===== src/rtl/throw_pkg.sv =====
// Shared types and constants for the projectile throw path.
package throw_pkg;

  typedef enum logic [1:0] {
    IDLE,
    FLY,
    LAND
  } state_e;

  typedef enum logic {
    CAT = 1'b0,
    DOG = 1'b1
  } player_e;

  // Screen width mirrors the VGA timing; the projectile must stay fully visible.
  localparam int HOR_PIXELS    = 1024;
  localparam int PROJ_DIAMETER = 30;
  localparam int X_MAX_DEF     = HOR_PIXELS - PROJ_DIAMETER;

  localparam int X0_CAT_DEF   = 60;
  localparam int X0_DOG_DEF   = 964;
  localparam int Y_GROUND_DEF = 100;
  localparam int GRAVITY_DEF  = 1;

  localparam int POS_W = 13;

  function automatic logic signed [POS_W-1:0] toPos(input int v);
    return POS_W'(v);
  endfunction

endpackage


===== src/rtl/projectile_step.sv =====
// Combinational one-frame ballistic integrator with landing and off-screen clamps.
module projectile_step
  import throw_pkg::*;
#(
  parameter int Y_GROUND = Y_GROUND_DEF,
  parameter int GRAVITY  = GRAVITY_DEF,
  parameter int X_MAX    = X_MAX_DEF
) (
  input  logic signed [12:0] x,
  input  logic signed [12:0] y,
  input  logic signed [7:0]  vys,
  input  logic        [5:0]  vx,
  input  logic               dir,
  input  logic signed [3:0]  wind,
  output logic signed [12:0] x_next,
  output logic signed [12:0] y_next,
  output logic signed [7:0]  vys_next,
  output logic               landed,
  output logic               off_screen
);

  localparam logic signed [12:0] GroundS = toPos(Y_GROUND);
  localparam logic signed [12:0] XMaxS   = toPos(X_MAX);
  localparam logic signed [8:0]  GravS   = 9'(GRAVITY);
  localparam logic signed [8:0]  VysMin  = -9'sd128;

  logic signed [12:0] xStep;
  logic signed [12:0] xRaw;
  logic signed [12:0] yRaw;
  logic signed [8:0]  vysWide;

  // Wind is applied after the vx step so it pushes both players the same way.
  always_comb begin
    xStep   = dir ? (x - $signed({7'b0, vx})) : (x + $signed({7'b0, vx}));
    xRaw    = xStep + {{9{wind[3]}}, wind};
    yRaw    = y + {{5{vys[7]}}, vys};
    vysWide = {vys[7], vys} - GravS;

    landed     = (yRaw <= GroundS);
    off_screen = (xRaw > XMaxS) || (xRaw < 13'sd0);

    if (xRaw < 13'sd0) begin
      x_next = 13'sd0;
    end else if (xRaw > XMaxS) begin
      x_next = XMaxS;
    end else begin
      x_next = xRaw;
    end

    y_next   = landed ? GroundS : yRaw;
    vys_next = (vysWide < VysMin) ? -8'sd128 : vysWide[7:0];
  end

endmodule


===== src/rtl/projectile_throw_ctl.sv =====
// Turn-based throw sequencer for cat and dog; drives the projectile drawer.
// Optional horizontal wind input is enabled with PROJ_WIND_EN.
module projectile_throw_ctl
  import throw_pkg::*;
#(
  parameter int X0_CAT   = X0_CAT_DEF,
  parameter int X0_DOG   = X0_DOG_DEF,
  parameter int Y_GROUND = Y_GROUND_DEF,
  parameter int GRAVITY  = GRAVITY_DEF,
  parameter int X_MAX    = X_MAX_DEF
) (
  input  logic        clk,
  input  logic        rst,
  input  logic        frame_tick,
  input  logic        throw_cat,
  input  logic        throw_dog,
  input  logic [5:0]  vx,
  input  logic [5:0]  vy,
`ifdef PROJ_WIND_EN
  input  logic [3:0]  wind,
`endif
  output logic [11:0] x_pos,
  output logic [11:0] y_pos,
  output logic        active,
  output logic        owner,
  output logic        turn,
  output logic        done
);

  state_e state_q, state_d;

  logic signed [12:0] x_q, x_d;
  logic signed [12:0] y_q, y_d;
  logic signed [7:0]  vys_q, vys_d;
  logic        [5:0]  vx_q, vx_d;
  logic               owner_q, owner_d;
  logic               turn_q, turn_d;

  logic signed [12:0] xNext;
  logic signed [12:0] yNext;
  logic signed [7:0]  vysNext;
  logic               landed;
  logic               offScreen;
  logic signed [3:0]  windS;
  logic               accept;

`ifdef PROJ_WIND_EN
  assign windS = wind;
`else
  assign windS = 4'sd0;
`endif

  projectile_step #(
    .Y_GROUND(Y_GROUND),
    .GRAVITY (GRAVITY),
    .X_MAX   (X_MAX)
  ) u_step (
    .x         (x_q),
    .y         (y_q),
    .vys       (vys_q),
    .vx        (vx_q),
    .dir       (owner_q),
    .wind      (windS),
    .x_next    (xNext),
    .y_next    (yNext),
    .vys_next  (vysNext),
    .landed    (landed),
    .off_screen(offScreen)
  );

  // Only the turn holder's request counts, so simultaneous requests resolve here.
  assign accept = (turn_q == DOG) ? throw_dog : throw_cat;

  always_ff @(posedge clk) begin
    if (rst) begin
      state_q <= IDLE;
    end else begin
      state_q <= state_d;
    end
  end

  always_ff @(posedge clk) begin
    if (rst) begin
      x_q     <= toPos(X0_CAT);
      y_q     <= toPos(Y_GROUND);
      vys_q   <= 8'sd0;
      vx_q    <= 6'd0;
      owner_q <= CAT;
      turn_q  <= CAT;
    end else begin
      x_q     <= x_d;
      y_q     <= y_d;
      vys_q   <= vys_d;
      vx_q    <= vx_d;
      owner_q <= owner_d;
      turn_q  <= turn_d;
    end
  end

  always_comb begin
    state_d = state_q;
    x_d     = x_q;
    y_d     = y_q;
    vys_d   = vys_q;
    vx_d    = vx_q;
    owner_d = owner_q;
    turn_d  = turn_q;
    case (state_q)
      IDLE: begin
        if (accept) begin
          state_d = FLY;
          owner_d = turn_q;
          x_d     = (turn_q == DOG) ? toPos(X0_DOG) : toPos(X0_CAT);
          y_d     = toPos(Y_GROUND);
          vys_d   = $signed({2'b00, vy});
          vx_d    = vx;
        end
      end
      FLY: begin
        if (frame_tick) begin
          x_d   = xNext;
          y_d   = yNext;
          vys_d = vysNext;
          if (landed || offScreen) begin
            state_d = LAND;
          end
        end
      end
      LAND: begin
        state_d = IDLE;
        turn_d  = ~turn_q;
      end
      default: state_d = IDLE;
    endcase
  end

  always_comb begin
    active = (state_q == FLY);
    done   = (state_q == LAND);
    owner  = owner_q;
    turn   = turn_q;
    x_pos  = x_q[11:0];
    y_pos  = y_q[11:0];
  end

endmodule


===== config.mk =====
export PLATFORM = asap7
export DESIGN_NAME = projectile_throw_ctl
export DESIGN_NICKNAME = d
export VERILOG_FILES = /design/src/rtl/throw_pkg.sv /design/src/rtl/projectile_step.sv /design/src/rtl/projectile_throw_ctl.sv
export SDC_FILE = /design/constraint.sdc
export NUM_CORES = 1
export LEC_CHECK = 0
export BUFFER_PORTS_ARGS = -buffer_cell BUFx4_ASAP7_75t_R
export CAP_MARGIN = 30
export CORE_ASPECT_RATIO = 0.75
export CORE_MARGIN = 3
export CORE_UTILIZATION = 55
export CORNER = WC
export CTS_CLUSTER_SIZE = 30
export DETAILED_ROUTE_END_ITERATION = 6
export PLACE_DENSITY = 0.84
export SETUP_SLACK_MARGIN = 10.0
export SYNTH_ARGS = -nofsm -noshare
export SYNTH_HDL_FRONTEND = slang
export SYNTH_SLANG_ARGS = --single-unit
export TNS_END_PERCENT = 50

===== constraint.sdc =====
# times in ps, capacitances in fF
create_clock -name clk -period 1210 [get_ports clk]
set_input_delay 242 -clock clk [delete_from_list [all_inputs] [get_ports clk]]
set_output_delay 242 -clock clk [all_outputs]
set_load 1 [all_outputs]

===== asap7_excerpts/config.mk =====
# Some lines of asap7/config.mk
# The design's config.mk overrides what is set with ?=.
export DONT_USE_CELLS          = *x1p*_ASAP7* *xp*_ASAP7*
export DONT_USE_CELLS          += SDF* ICG*
export MIN_ROUTING_LAYER       ?= M2
export MIN_CLK_ROUTING_LAYER   ?= M4
export MAX_ROUTING_LAYER       ?= M7

===== asap7_excerpts/tech.lef =====
# Some lines of asap7/lef/asap7_tech_1x_201209.lef
LAYER M2
  TYPE ROUTING ;
  DIRECTION HORIZONTAL ;
  WIDTH 0.018 ;
  PITCH 0.045 0.036 ;
END M2
LAYER M3
  TYPE ROUTING ;
  DIRECTION VERTICAL ;
  PITCH 0.036 ;
  WIDTH 0.018 ;
END M3
LAYER M4
  TYPE ROUTING ;
  DIRECTION HORIZONTAL ;
  PITCH 0.048 ;
  WIDTH 0.024 ;
END M4
LAYER M5
  TYPE ROUTING ;
  DIRECTION VERTICAL ;
  PITCH 0.048 ;
  WIDTH 0.024 ;
END M5
LAYER M6
  TYPE ROUTING ;
  DIRECTION HORIZONTAL ;
  PITCH 0.064 ;
  WIDTH 0.032 ;
END M6
LAYER M7
  TYPE ROUTING ;
  DIRECTION VERTICAL ;
  PITCH 0.064 ;
  WIDTH 0.032 ;
  TYPE ROUTING ;
  DIRECTION VERTICAL ;
END M7
# Some lines of asap7/lef/asap7sc7p5t_28_R_1x_220121a.lef
SITE asap7sc7p5t
  CLASS CORE ;
  SIZE 0.054 BY 0.270 ;
END asap7sc7p5t

===== asap7_excerpts/setRC.tcl =====
# Some lines of asap7/setRC.tcl
# kohm/um and fF/um, for estimates until the routed wires are extracted.
set_layer_rc -layer M2 -resistance 4.62311E-02 -capacitance 1.84542E-01
set_layer_rc -layer M3 -resistance 3.63251E-02 -capacitance 1.53955E-01
set_layer_rc -layer M4 -resistance 2.03083E-02 -capacitance 1.89434E-01
set_layer_rc -layer M5 -resistance 1.93005E-02 -capacitance 1.71593E-01
set_layer_rc -layer M6 -resistance 1.18619E-02 -capacitance 1.76146E-01
set_layer_rc -layer M7 -resistance 1.25311E-02 -capacitance 1.47030E-01
set_wire_rc -signal -resistance 3.23151E-02 -capacitance 1.73323E-01
set_wire_rc -clock -resistance 5.13971E-02 -capacitance 1.44549E-01

===== asap7_excerpts/cells.lib =====
/* Excerpt of the cell library that the flow read, with its values unchanged. Cells: for some kinds
   of gate, the type with the most instances after synthesis of run 1. It also covers part of the
   worst setup path after synthesis of run 1. Delay tables are given for some arcs of that path. The
   other tables are samples, cut to their first index points. Units and nominal conditions, the same
   in each file, are given once. Everything else is left out. */
/* asap7/lib/NLDM/asap7sc7p5t_INVBUF_RVT_SS_nldm_220122.lib.gz */
library (asap7sc7p5t_INVBUF_RVT_SS_nldm_211120) {
  delay_model : table_lookup;
  capacitive_load_unit (1,ff);
  leakage_power_unit : "1pW";
  time_unit : "1ps";
  voltage_unit : "1V";
  nom_temperature : 100;
  nom_voltage : 0.63;
  operating_conditions (PVT_0P63V_100C) {
    process : 1;
    temperature : 100;
    voltage : 0.63;
  }
  lu_table_template (delay_template_7x7_x1) {
    variable_1 : input_net_transition;
    variable_2 : total_output_net_capacitance;
  }
  cell (BUFx2_ASAP7_75t_R) {
    area : 0.0729;
    pin (Y) {
      direction : output;
      function : "A";
      max_capacitance : 92.16;
      timing () {
        related_pin : "A";
        timing_sense : positive_unate;
        timing_type : combinational;
        cell_fall (delay_template_7x7_x1) {
          index_1 ("5, 10, 20, 40, 80, 160, 320");
          index_2 ("1.44, 2.88, 5.76, 11.52, 23.04, 46.08, 92.16");
          values ( \
            "27.6902, 32.3373, 40.2369, 54.6986, 82.7959, 138.678, 250.223", \
            "29.3422, 33.9744, 41.8852, 56.3616, 84.4575, 140.361, 251.908", \
            "32.9584, 37.607, 45.5072, 60.0092, 88.1342, 144.035, 255.588", \
            "39.9892, 44.6455, 52.5143, 66.8659, 94.9252, 150.788, 262.339", \
            "51.0861, 56.051, 64.2226, 78.8034, 106.827, 162.144, 273.686", \
            "65.5947, 71.0918, 79.6918, 94.6481, 122.853, 178.479, 288.892", \
            "84.2326, 90.3932, 99.7744, 115.247, 143.56, 199.475, 310.949" \
          );
        }
      }
    }
    pin (A) {
      direction : input;
      capacitance : 0.5065;
    }
  }
  cell (INVx1_ASAP7_75t_R) {
    area : 0.04374;
    leakage_power () {
      value : 707.158;
    }
    pin (Y) {
      direction : output;
      function : "!A";
      max_capacitance : 46.08;
    }
    pin (A) {
      direction : input;
      capacitance : 0.578766;
    }
  }
}
/* asap7/lib/NLDM/asap7sc7p5t_SEQ_RVT_SS_nldm_220123.lib */
library (asap7sc7p5t_SEQ_RVT_SS_nldm_220123) {
  power_lut_template (passive_power_template_7x1) {
    variable_1 : input_transition_time;
  }
  cell (DFFHQNx1_ASAP7_75t_R) {
    area : 0.2916;
    leakage_power () {
      value : 3148.24;
    }
    pin (QN) {
      direction : output;
      function : "IQN";
      max_capacitance : 46.08;
    }
    pin (CLK) {
      direction : input;
      capacitance : 0.446638;
      internal_power () {
        when : "(!D * !QN)";
        fall_power (passive_power_template_7x1) {
          index_1 ("5, 10");
          values ( \
            "0.451302, 0.449199" \
          );
        }
      }
    }
    pin (D) {
      direction : input;
      capacitance : 0.524726;
    }
    ff (IQN,IQNN) {
      clocked_on : "CLK";
      next_state : "!D";
    }
  }
}
/* asap7/lib/NLDM/asap7sc7p5t_SIMPLE_RVT_SS_nldm_211120.lib.gz */
library (asap7sc7p5t_SIMPLE_RVT_SS_nldm_211120) {
  lu_table_template (delay_template_7x7_x1) {
    variable_1 : input_net_transition;
    variable_2 : total_output_net_capacitance;
  }
  power_lut_template (power_template_7x7_x1) {
    variable_1 : input_transition_time;
    variable_2 : total_output_net_capacitance;
  }
  cell (AND2x2_ASAP7_75t_R) {
    area : 0.08748;
    leakage_power () {
      value : 2258.46;
    }
    pin (Y) {
      direction : output;
      function : "(A * B)";
      max_capacitance : 92.16;
      internal_power () {
        related_pin : "B";
        rise_power (power_template_7x7_x1) {
          index_1 ("5, 10");
          index_2 ("1.44, 2.88, 5.76");
          values ( \
            "0.138848, 0.144898, 0.150271", \
            "0.13715, 0.142799, 0.148319" \
          );
        }
      }
    }
    pin (A) {
      direction : input;
      capacitance : 0.447496;
    }
    pin (B) {
      direction : input;
      capacitance : 0.490388;
    }
  }
  cell (OR4x1_ASAP7_75t_R) {
    area : 0.10206;
    pin (Y) {
      direction : output;
      function : "(A) + (B) + (C) + (D)";
      max_capacitance : 46.08;
      timing () {
        related_pin : "C";
        timing_sense : positive_unate;
        timing_type : combinational;
        cell_fall (delay_template_7x7_x1) {
          index_1 ("5, 10, 20, 40, 80, 160, 320");
          index_2 ("0.72, 1.44, 2.88, 5.76, 11.52, 23.04, 46.08");
          values ( \
            "55.8305, 62.1563, 72.2673, 88.9718, 118.536, 174.891, 286.385", \
            "56.8317, 63.1459, 73.2411, 89.9646, 119.531, 175.885, 287.384", \
            "58.7006, 65.0076, 75.1061, 91.827, 121.428, 177.756, 289.253", \
            "62.1578, 68.4598, 78.5703, 95.2756, 124.853, 181.19, 292.716", \
            "68.5641, 74.97, 85.1382, 101.969, 131.607, 187.915, 299.43", \
            "77.4539, 84.1589, 94.863, 112.248, 142.525, 199.155, 310.546", \
            "92.0786, 99.2649, 110.555, 128.498, 159.276, 216.44, 328.729" \
          );
        }
      }
    }
    pin (A) {
      direction : input;
      capacitance : 0.553988;
    }
    pin (B) {
      direction : input;
      capacitance : 0.50988;
    }
    pin (C) {
      direction : input;
      capacitance : 0.505853;
    }
    pin (D) {
      direction : input;
      capacitance : 0.524946;
    }
  }
}

; ---- Use of the excerpt's cells after synthesis of run 1
[synth_cells_by_type]
columns = cell_type, count, total_area_um2
row1 = INVx1, 43, 1.881
row2 = DFFHQNx1, 40, 11.664
row3 = AND2x2, 32, 2.799
row4 = BUFx2, 25, 1.822
row5 = OR4x1, 7, 0.714
row6 = types not in the excerpt (39), 289, 33.753
row7 = total, 436, 52.634

; ---- Worst setup path after synthesis of run 1, arc by arc
; No wires, ideal clock.
[synth_launch]
kind = reg-to-reg
launch_clk_at_ps = 0.0
[synth_arcs]
columns = cell_type, arc, edges, in_slew_ps, fanout, load_cap_fF, cell_delay_ps
row1 = DFFHQNx1, CLK to QN, rise to fall, 0.0, 7, 3.91, 95.3
row2 = OR2x2, A to Y, fall to fall, 64.5, 1, 0.51, 45.6
row3 = BUFx2, A to Y, fall to fall, 14.3, 2, 2.43, 34.1
row4 = FAx1, CI to CON, fall to rise, 19.7, 1, 1.39, 40.8
row5 = FAx1, CI to CON, rise to fall, 78.7, 2, 2.28, 58.5
row6 = FAx1, CI to CON, fall to rise, 71.0, 2, 1.44, 57.3
row7 = INVx1, A to Y, rise to fall, 82.3, 1, 0.88, 26.3
row8 = MAJx2, C to Y, fall to fall, 28.0, 2, 1.00, 46.1
row9 = OA222x2, B2 to Y, fall to fall, 17.0, 2, 1.52, 49.2
row10 = OR4x1, C to Y, fall to fall, 21.7, 3, 2.35, 71.7
row11 = NAND2x1, A to Y, fall to rise, 40.0, 2, 1.37, 32.0
row12 = XNOR2x2, B to Y, rise to rise, 35.6, 1, 0.43, 38.2
row13 = AND5x1, D to Y, rise to rise, 14.1, 2, 1.41, 64.6
row14 = AO21x1, A2 to Y, rise to rise, 34.9, 5, 3.45, 52.0
row15 = OR3x1, A to Y, rise to rise, 55.1, 2, 1.31, 36.6
row16 = AND4x1, D to Y, rise to rise, 24.4, 1, 0.52, 45.4
[synth_path_end]
arrival_ps = 793.6
required_time_ps = 1180.0
slack_ps = 386.3

==> metrics.md, run 1 <==
| Metric | Value |
|---|---|
| Mapped Area | 52.6 sq um |
| Endpoints failing hold | 0 |
| Clk pwr share | 0.140 |
| P_int | 0.107 mW |
| DRT Pass-1 Iters | 4 |
| Syn_area_per_cell | 0.121 sq um |
| Skew final | 4.47 ps |
| FF-to-FF setup slack | 367 ps |
| Post_cts resized | 0 |
| Row count | 30 |
| Placer Congestion | 0.566 |
| Worst vdd ir | 2.06 mV |
| Gr usage total | 0.0535 |
| Final #Nets | 473 |
| Area grow syn2layout | 8.09% |
| Remaining global-route overflow | 0 |
| Net Sw Frac | 0.394 |
| Dpl hpwl | 895 um |
| Outcome | finished clean |
| Most used cell, CP | FAx1 |
| Rel. slew slack | 0.455 |
| CTS clock-pin slew for the worst setup and hold paths | 38 ps |
| Startpoint types | flip-flop |
| Hold buffer count at cts | 0 |
| Clock Latency Late Sink | 82 ps |
| Commonest non-fill, non-tap cell in the layout | BUFx4 |
| # IOs | 45 |
| Post-synth top flop | DFFHQNx1 |
| CTS sink cnt | 40 |
| Net Switching | 0.0702 mW |
| Iteration-0 DRC Markers | 90 |
| Worst Path Max Fanout | 7 |
| Mapped Cells | 436 |
| Total number of vias | 3973 |
| Starting Density | 0.579 |
| First-pass GRT wire length | 1.79 mm |
| Setup Buffers After CTS | 0 |
| Final setup vio count | 0 |
| Mean routed wirelength per cell | 2.23 um |
| Post-place setup slack | 374 ps |
| Crit-path cells | OR2x2 > FAx1 > FAx1 > FAx1 > INVx1 > MAJx2 > OA222x2 > OR4x1 > NAND2x1 > XNOR2x2 > AND5x1 > AO21x1 > OR3x1 > AND4x1 |
| Die Y | 14.5 um |
| Slowest stage cell, crit path | DFFHQNx1 |
| Seq/Total Area, Yosys | 0.222 |
| Max incr delay on CP | 114 ps |
| Core ar. | 91.0 sq um |
| Worst Max-Slew Pin Slew | 174 ps |
| Logic pwr share | 0.602 |
| CTS root buf | BUFx4 |
| Number of synthesized register bits | 40 |
| Maxcap violations | 0 |
| Required time worst endpoint | 1272 ps |
| RSZ-0062 raised after global routing | false |
| Hold Crit Class | flip-flop to flip-flop |
| Max frequency | 1.19 GHz |
| Final min period | 843 ps |
| Die Wd | 17.3 um |
| # DRC | 0 |
| Antenna Nets Post-Route | 0 |
| CTS Buf Count | 5 |
| Vias in the first global route | 3632 |
| Share of layout cells above drive strength 1 | 0.411 |
| Synth async-reset ratio | 0 |
| Largest net degree at the start of global routing | 25 |
| Final Max Tran Viols | 0 |
| Final TNS setup | 0 ps |
| Worst Path Arrival | 905 ps |
| Die ar. | 250 sq um |
| Worst setup margin | 367 ps |
| Synth Warn # | 1 |
| Post-synth cell types | 44 |
| Crit Path Class | flip-flop to flip-flop |
| Cell Pwr Density | 3130 nW/um^2 |
| I/O Buffers | 42 |
| Deepest clock path buffer count | 2 |
| Diode count | 0 |
| H-Tree Depth | 2 |
| Reg power frac | 0.259 |
| Routed vias/inst | 7.74 |
| Most frequent cells in the layout | BUFx4, INVx1, DFFHQNx1 |
| Final Cycle Share | 0.697 |
| Static leakage | 726 nW |
| Clock tree from TritonCTS | built |
| CP Capture Type | flip-flop |
| Final WL | 1.14 mm |
-- final cells by class --
type                       instances  area [sq um]
multi-input combinational        314          35.8
fill                             491          34.1
sequential                        40          11.7
timing repair buffer              44          4.43
inverter                          45          2.01
tap                               60          1.75
clock buffer                       8          1.14
tie                                2        0.0875
-- per-layer routing --
| metal | track usage | wire (um) |
|---|---|---|
| M5 | 0.0134 | 38 |
| M6 | 0 | 0 |
| M7 | 0 | 0 |
| M2 | 0.126 | 444 |
| M3 | 0.0995 | 515 |
| M4 | 0.0198 | 145 |
-- kinds of logic (layout without fill, tap and decap cells) --
group / Yosys count / in the layout / synth area share
xor gates and xnor gates: 30 / 30 / 0.0920
and+or+nand+nor: 145 / 145 / 0.267
AOI/OAI and AO/OA: 130 / 130 / 0.293
adders and majority gates: 9 / 9 / 0.0280
DFF: 40 / 40 / 0.222
buffers and inverters: 81 / 97 / 0.0972
other: 1 / 2 / 0.000831
-- critical path, delay by kind of cell, from the launching register on --
| family | cells | cell delay (ps) |
|---|---|---|
| xor+xnor | 1 | 40 |
| simple gates | 6 | 319 |
| buf+inv | 1 | 28 |
| fa+ha+maj | 4 | 211 |
| flops | 1 | 114 |
| compound gates | 2 | 110 |
-- registers in the layout (all words and copies together), names as in the netlist --
register	cells
owner	1
x_q	10
vys_q	8
state_q	2
y_q	12
vx_q	6
turn	1
-- Yosys cell counts, drive strengths merged, types with 3 or more instances --
master,n,area [sq um]
NAND3,6,0.962
NOR2,11,0.962
AND3,21,1.84
AO32,11,1.28
NAND2,23,2.01
OR4,7,0.714
OAI21,11,1.28
BUF,36,3.11
AND5,3,0.700
NOR3,4,0.642
AND4,5,0.510
DFFHQN,40,11.7
FA,4,0.816
OA211,17,1.98
XNOR2,28,4.52
OR2,12,1.05
OA31,4,0.875
MAJ,5,0.656
AND2,32,2.80
AO21,31,2.74
AO22,4,0.525
AO221,6,0.875
OR3,20,1.75
OA21,23,2.35
INV,45,2.01
AOI21,11,1.28
-- final timing paths --
check,endpoint,cells after the start,startpoint
worst max-delay path,state_q[1],14,vys_q[0]
worst max register to register,state_q[1],14,vys_q[0]
worst min register to register,y_q[2],2,y_q[2]
worst min-delay path,y_q[2],2,y_q[2]
-- power groups by stage --
stage / Combinational (mW) / Clock [mW] / Sequential (mW)
6_report: 0.107 / 0.0249 / 0.0460
2_1_floorplan: 0.101 / 0 / 0.0429
4_1_cts: 0.107 / 0.0250 / 0.0458
3_5_place_dp: 0.106 / 0 / 0.0471
3_3_place_gp: 0.105 / 0 / 0.0469
5_1_grt: 0.112 / 0.0258 / 0.0465
-- through the flow --
step | instances | hold WS, ps | instance area, sq um | util | power [mW]
finish | 513 | 101 | 56.9 | 0.625 | 0.178
global route | 513 | 104 | 56.9 | 0.625 | 0.184
CTS | 513 | 101 | 56.9 | 0.625 | 0.178
detailed placement | 505 | 101 | 55.8 | 0.613 | 0.154
global placement | 505 | 99.4 | 55.8 | 0.613 | 0.152
floorplan | 437 | 97.6 | 52.7 | - | 0.144
No activity file was read; power rests on OpenSTA's default activity.
==> run 2: changes to the inputs <==
==> constraint.sdc (replaced) <==
# times in ps, capacitances in fF
create_clock -name clk -period 822 [get_ports clk]
set_input_delay 164.4 -clock clk [delete_from_list [all_inputs] [get_ports clk]]
set_output_delay 164.4 -clock clk [all_outputs]
set_load 1 [all_outputs]
==> run 2 against run 1 <==
Worst setup slack worse by 330 ps. Maximum frequency up 7.7%. Sequential power up 45%. Global-route usage up 0.089 points. Sequential share of layout area down 0.17 points. Worst hold slack worse by 0.70 ps. Die area unchanged. Register-to-register slack worse by 330 ps. Count of clock-buffer cells in the layout down 1. Total power up 48%. First-iteration DRC count down 14%. Largest cell class unchanged. Largest power group unchanged. Highest routed layer unchanged.
==> metrics.md, run 2 (synthesis results as in run 1) <==
| Metric | Value |
|---|---|
| Outcome | finished clean |
| Placer Congestion | 0.561 (-0.87%) |
| Worst Path Arrival | 847 ps (-58 ps) |
| Final setup vio count | 0 (unchanged) |
| Final TNS setup | 0 ps (unchanged) |
| Dominant delay contributor by cell family on the critical path | simple AND/OR/NAND/NOR gates |
| Final Cycle Share | 0.953 (+0.255) |
| Skew final | 6.29 ps (+1.81 ps) |
| Worst vdd ir | 2.38 mV (+15%) |
| Final Max Tran Viols | 0 (unchanged) |
| CTS root buf | BUFx4 |
| WP buf/inv | 1 (unchanged) |
| Rel. slew slack | 0.397 (-0.0581) |
| Iteration-0 DRC Markers | 77 (-14%) |
| RSZ-0062 raised after global routing | false |
| Maxcap violations | 0 (unchanged) |
| Starting Density | 0.579 (unchanged) |
| Fin util | 0.630 (+0.00513) |
| Die Wd | 17.3 um (unchanged) |
| Crit Path Class | flip-flop to flip-flop |
| Remaining global-route overflow | 0 (unchanged) |
| Max frequency | 1.28 GHz (+7.7%) |
| CTS sink cnt | 40 (unchanged) |
| CTS Buf Count | 5 (unchanged) |
| Final min period | 783 ps (-60.5 ps) |
| Crit-path cells | OR2x2 > FAx1 > FAx1 > FAx1 > INVx1 > MAJx2 > OA222x2 > OR4x1 > NAND2x1 > XNOR2x2 > AND5x1 > AO21x2 > OR3x1 > AND4x1 |
| Mean routed wirelength per cell | 2.20 um (-1.2%) |
| Total chip power | 0.264 mW (+48%) |
| Core ar. | 91.0 sq um (unchanged) |
| Share of layout cells above drive strength 1 | 0.419 (+0.00862) |
| # DRC | 0 (unchanged) |
| Largest net degree at the start of global routing | 24 (-4.0%) |
| Clock Latency Late Sink | 82 ps (about the same) |
| Deepest clock path buffer count | 2 (unchanged) |
| Commonest non-fill, non-tap cell in the layout | BUFx4 |
| Most used cell, CP | FAx1 |
| Row count | 30 (unchanged) |
| Clock tree from TritonCTS | built |
| H-Tree Depth | 2 (unchanged) |
| Max reg flops | 12 (unchanged) |
| # IOs | 45 (unchanged) |
| Routed vias/inst | 7.65 (-1.2%) |
| Static leakage | 735 nW (+1.2%) |
| First-pass GRT wire length | 1.83 mm (+2.2%) |
| Footprint of the multi-input gates | 35.8 sq um (about the same) |
| CP Capture Type | flip-flop |
| Area grow syn2layout | 8.97% |
| Die Y | 14.5 um (unchanged) |
| Max incr delay on CP | 88 ps (-26 ps) |
| Worst Path Max Fanout | 5 (-2) |
| Final #Nets | 479 (+1.3%) |
| Gr usage total | 0.0544 (+0.000885) |
| Startpoint types | flip-flop |
| # fillers | 494 (+0.61%) |
| Post_cts resized | 0 (unchanged) |
| Slowest stage cell, crit path | DFFHQNx1 |
| Largest Register | y_q |
| Final WL | 1.14 mm (-0.26%) |
| Vias in the first global route | 3629 (-0.083%) |
| Dpl hpwl | 917 um (+2.4%) |
| Hold Worst Slack | 99.9 ps (-0.703 ps) |
| Required time worst endpoint | 886 ps (-386 ps) |
| FF+latch area | 11.7 sq um (unchanged) |
| Hold Crit Class | flip-flop to flip-flop |
| Placed cells | 510 (+0.99%) |
| Most frequent cells in the layout | BUFx4, INVx1, DFFHQNx1 |
| Cell Pwr Density | 4600 nW/um^2 (+47%) |
| Antenna Nets Post-Route | 0 (unchanged) |
| Die ar. | 250 sq um (unchanged) |
| CTS clock-pin slew for the worst setup and hold paths | 37 ps (about the same) |
| I/O Buffers | 42 (unchanged) |
| Worst Max-Slew Pin Slew | 193 ps (+18.6 ps) |
| Finished Layout Cells | 518 (+0.97%) |
| Diode count | 0 (unchanged) |
| DRT Pass-1 Iters | 4 (unchanged) |
| Total number of vias | 3964 (-0.23%) |
| Top Registers | y_q x12, x_q x10, vys_q x8 |
| Endpoints failing hold | 0 (unchanged) |
==> run 2: cell types whose count changed in the layout (fill, tap and decap cells not counted), sizes merged <==
cell,before,now
BUF,52,57
==> run 2: through the flow <==
step	setup slack (ps)	area (sq um)
final	39.0	57.4
after global routing	10.1	57.4
after CTS	30.6	57.3
after detailed placement	30.0	56.1
after global placement	46.1	56.1
after floorplan	9.42	52.7
==> run 2: area by class of cell <==
| cell class | instances | area share |
|---|---|---|
| well taps | 60 | 0.0305 |
| inverters | 45 | 0.0351 |
| flip-flops and latches | 40 | 0.203 |
| multi-input cells | 314 | 0.625 |
| clock buffers | 7 | 0.0201 |
| repair buffers | 50 | 0.0849 |
| tie cells | 2 | 0.00153 |
==> run 2: layer usage <==
| metal | global-route usage | wire length (um) |
|---|---|---|
| M7 | 0 | 0 |
| M6 | 0 | 0 |
| M5 | 0.0104 | 26 |
| M4 | 0.0217 | 164 |
| M3 | 0.0986 | 503 |
| M2 | 0.133 | 447 |
==> run 2: power breakdown <==
group / internal (mW) / leakage, nW / switching, mW
clock: 0.0221 / 22.4 / 0.0155
combinational: 0.0825 / 602 / 0.0765
sequential: 0.0554 / 110 / 0.0112
total: 0.160 / 735 / 0.103
==> run 2: worst register-to-register path: stages (launching register included) <==
cell and delay [ps]:
DFFHQNx1 88, OR2x2 49, FAx1 46, FAx1 57, FAx1 59, INVx1 27, MAJx2 47, OA222x2 51
OR4x1 74, NAND2x1 32, XNOR2x2 37, AND5x1 66, AO21x2 48, OR3x1 39, AND4x1 47
==> run 2: what timing repair did <==
item / CTS / global route
setup buffers: 0 / 1
hold buffers: 0 / 0
setup endpoints to repair: 0 / 2
==> run 2: path summary, 6_finish.rpt <==
| check | depth (start not counted) | endpoint | from | slack (ps) |
|---|---|---|---|---|
| min | 2 | y_q[2] | y_q[2] | 100 |
| max | 14 | state_q[1] | y_q[0] | 39 |
| min reg2reg | 2 | y_q[2] | y_q[2] | 100 |
| max reg2reg | 14 | state_q[1] | y_q[0] | 39 |
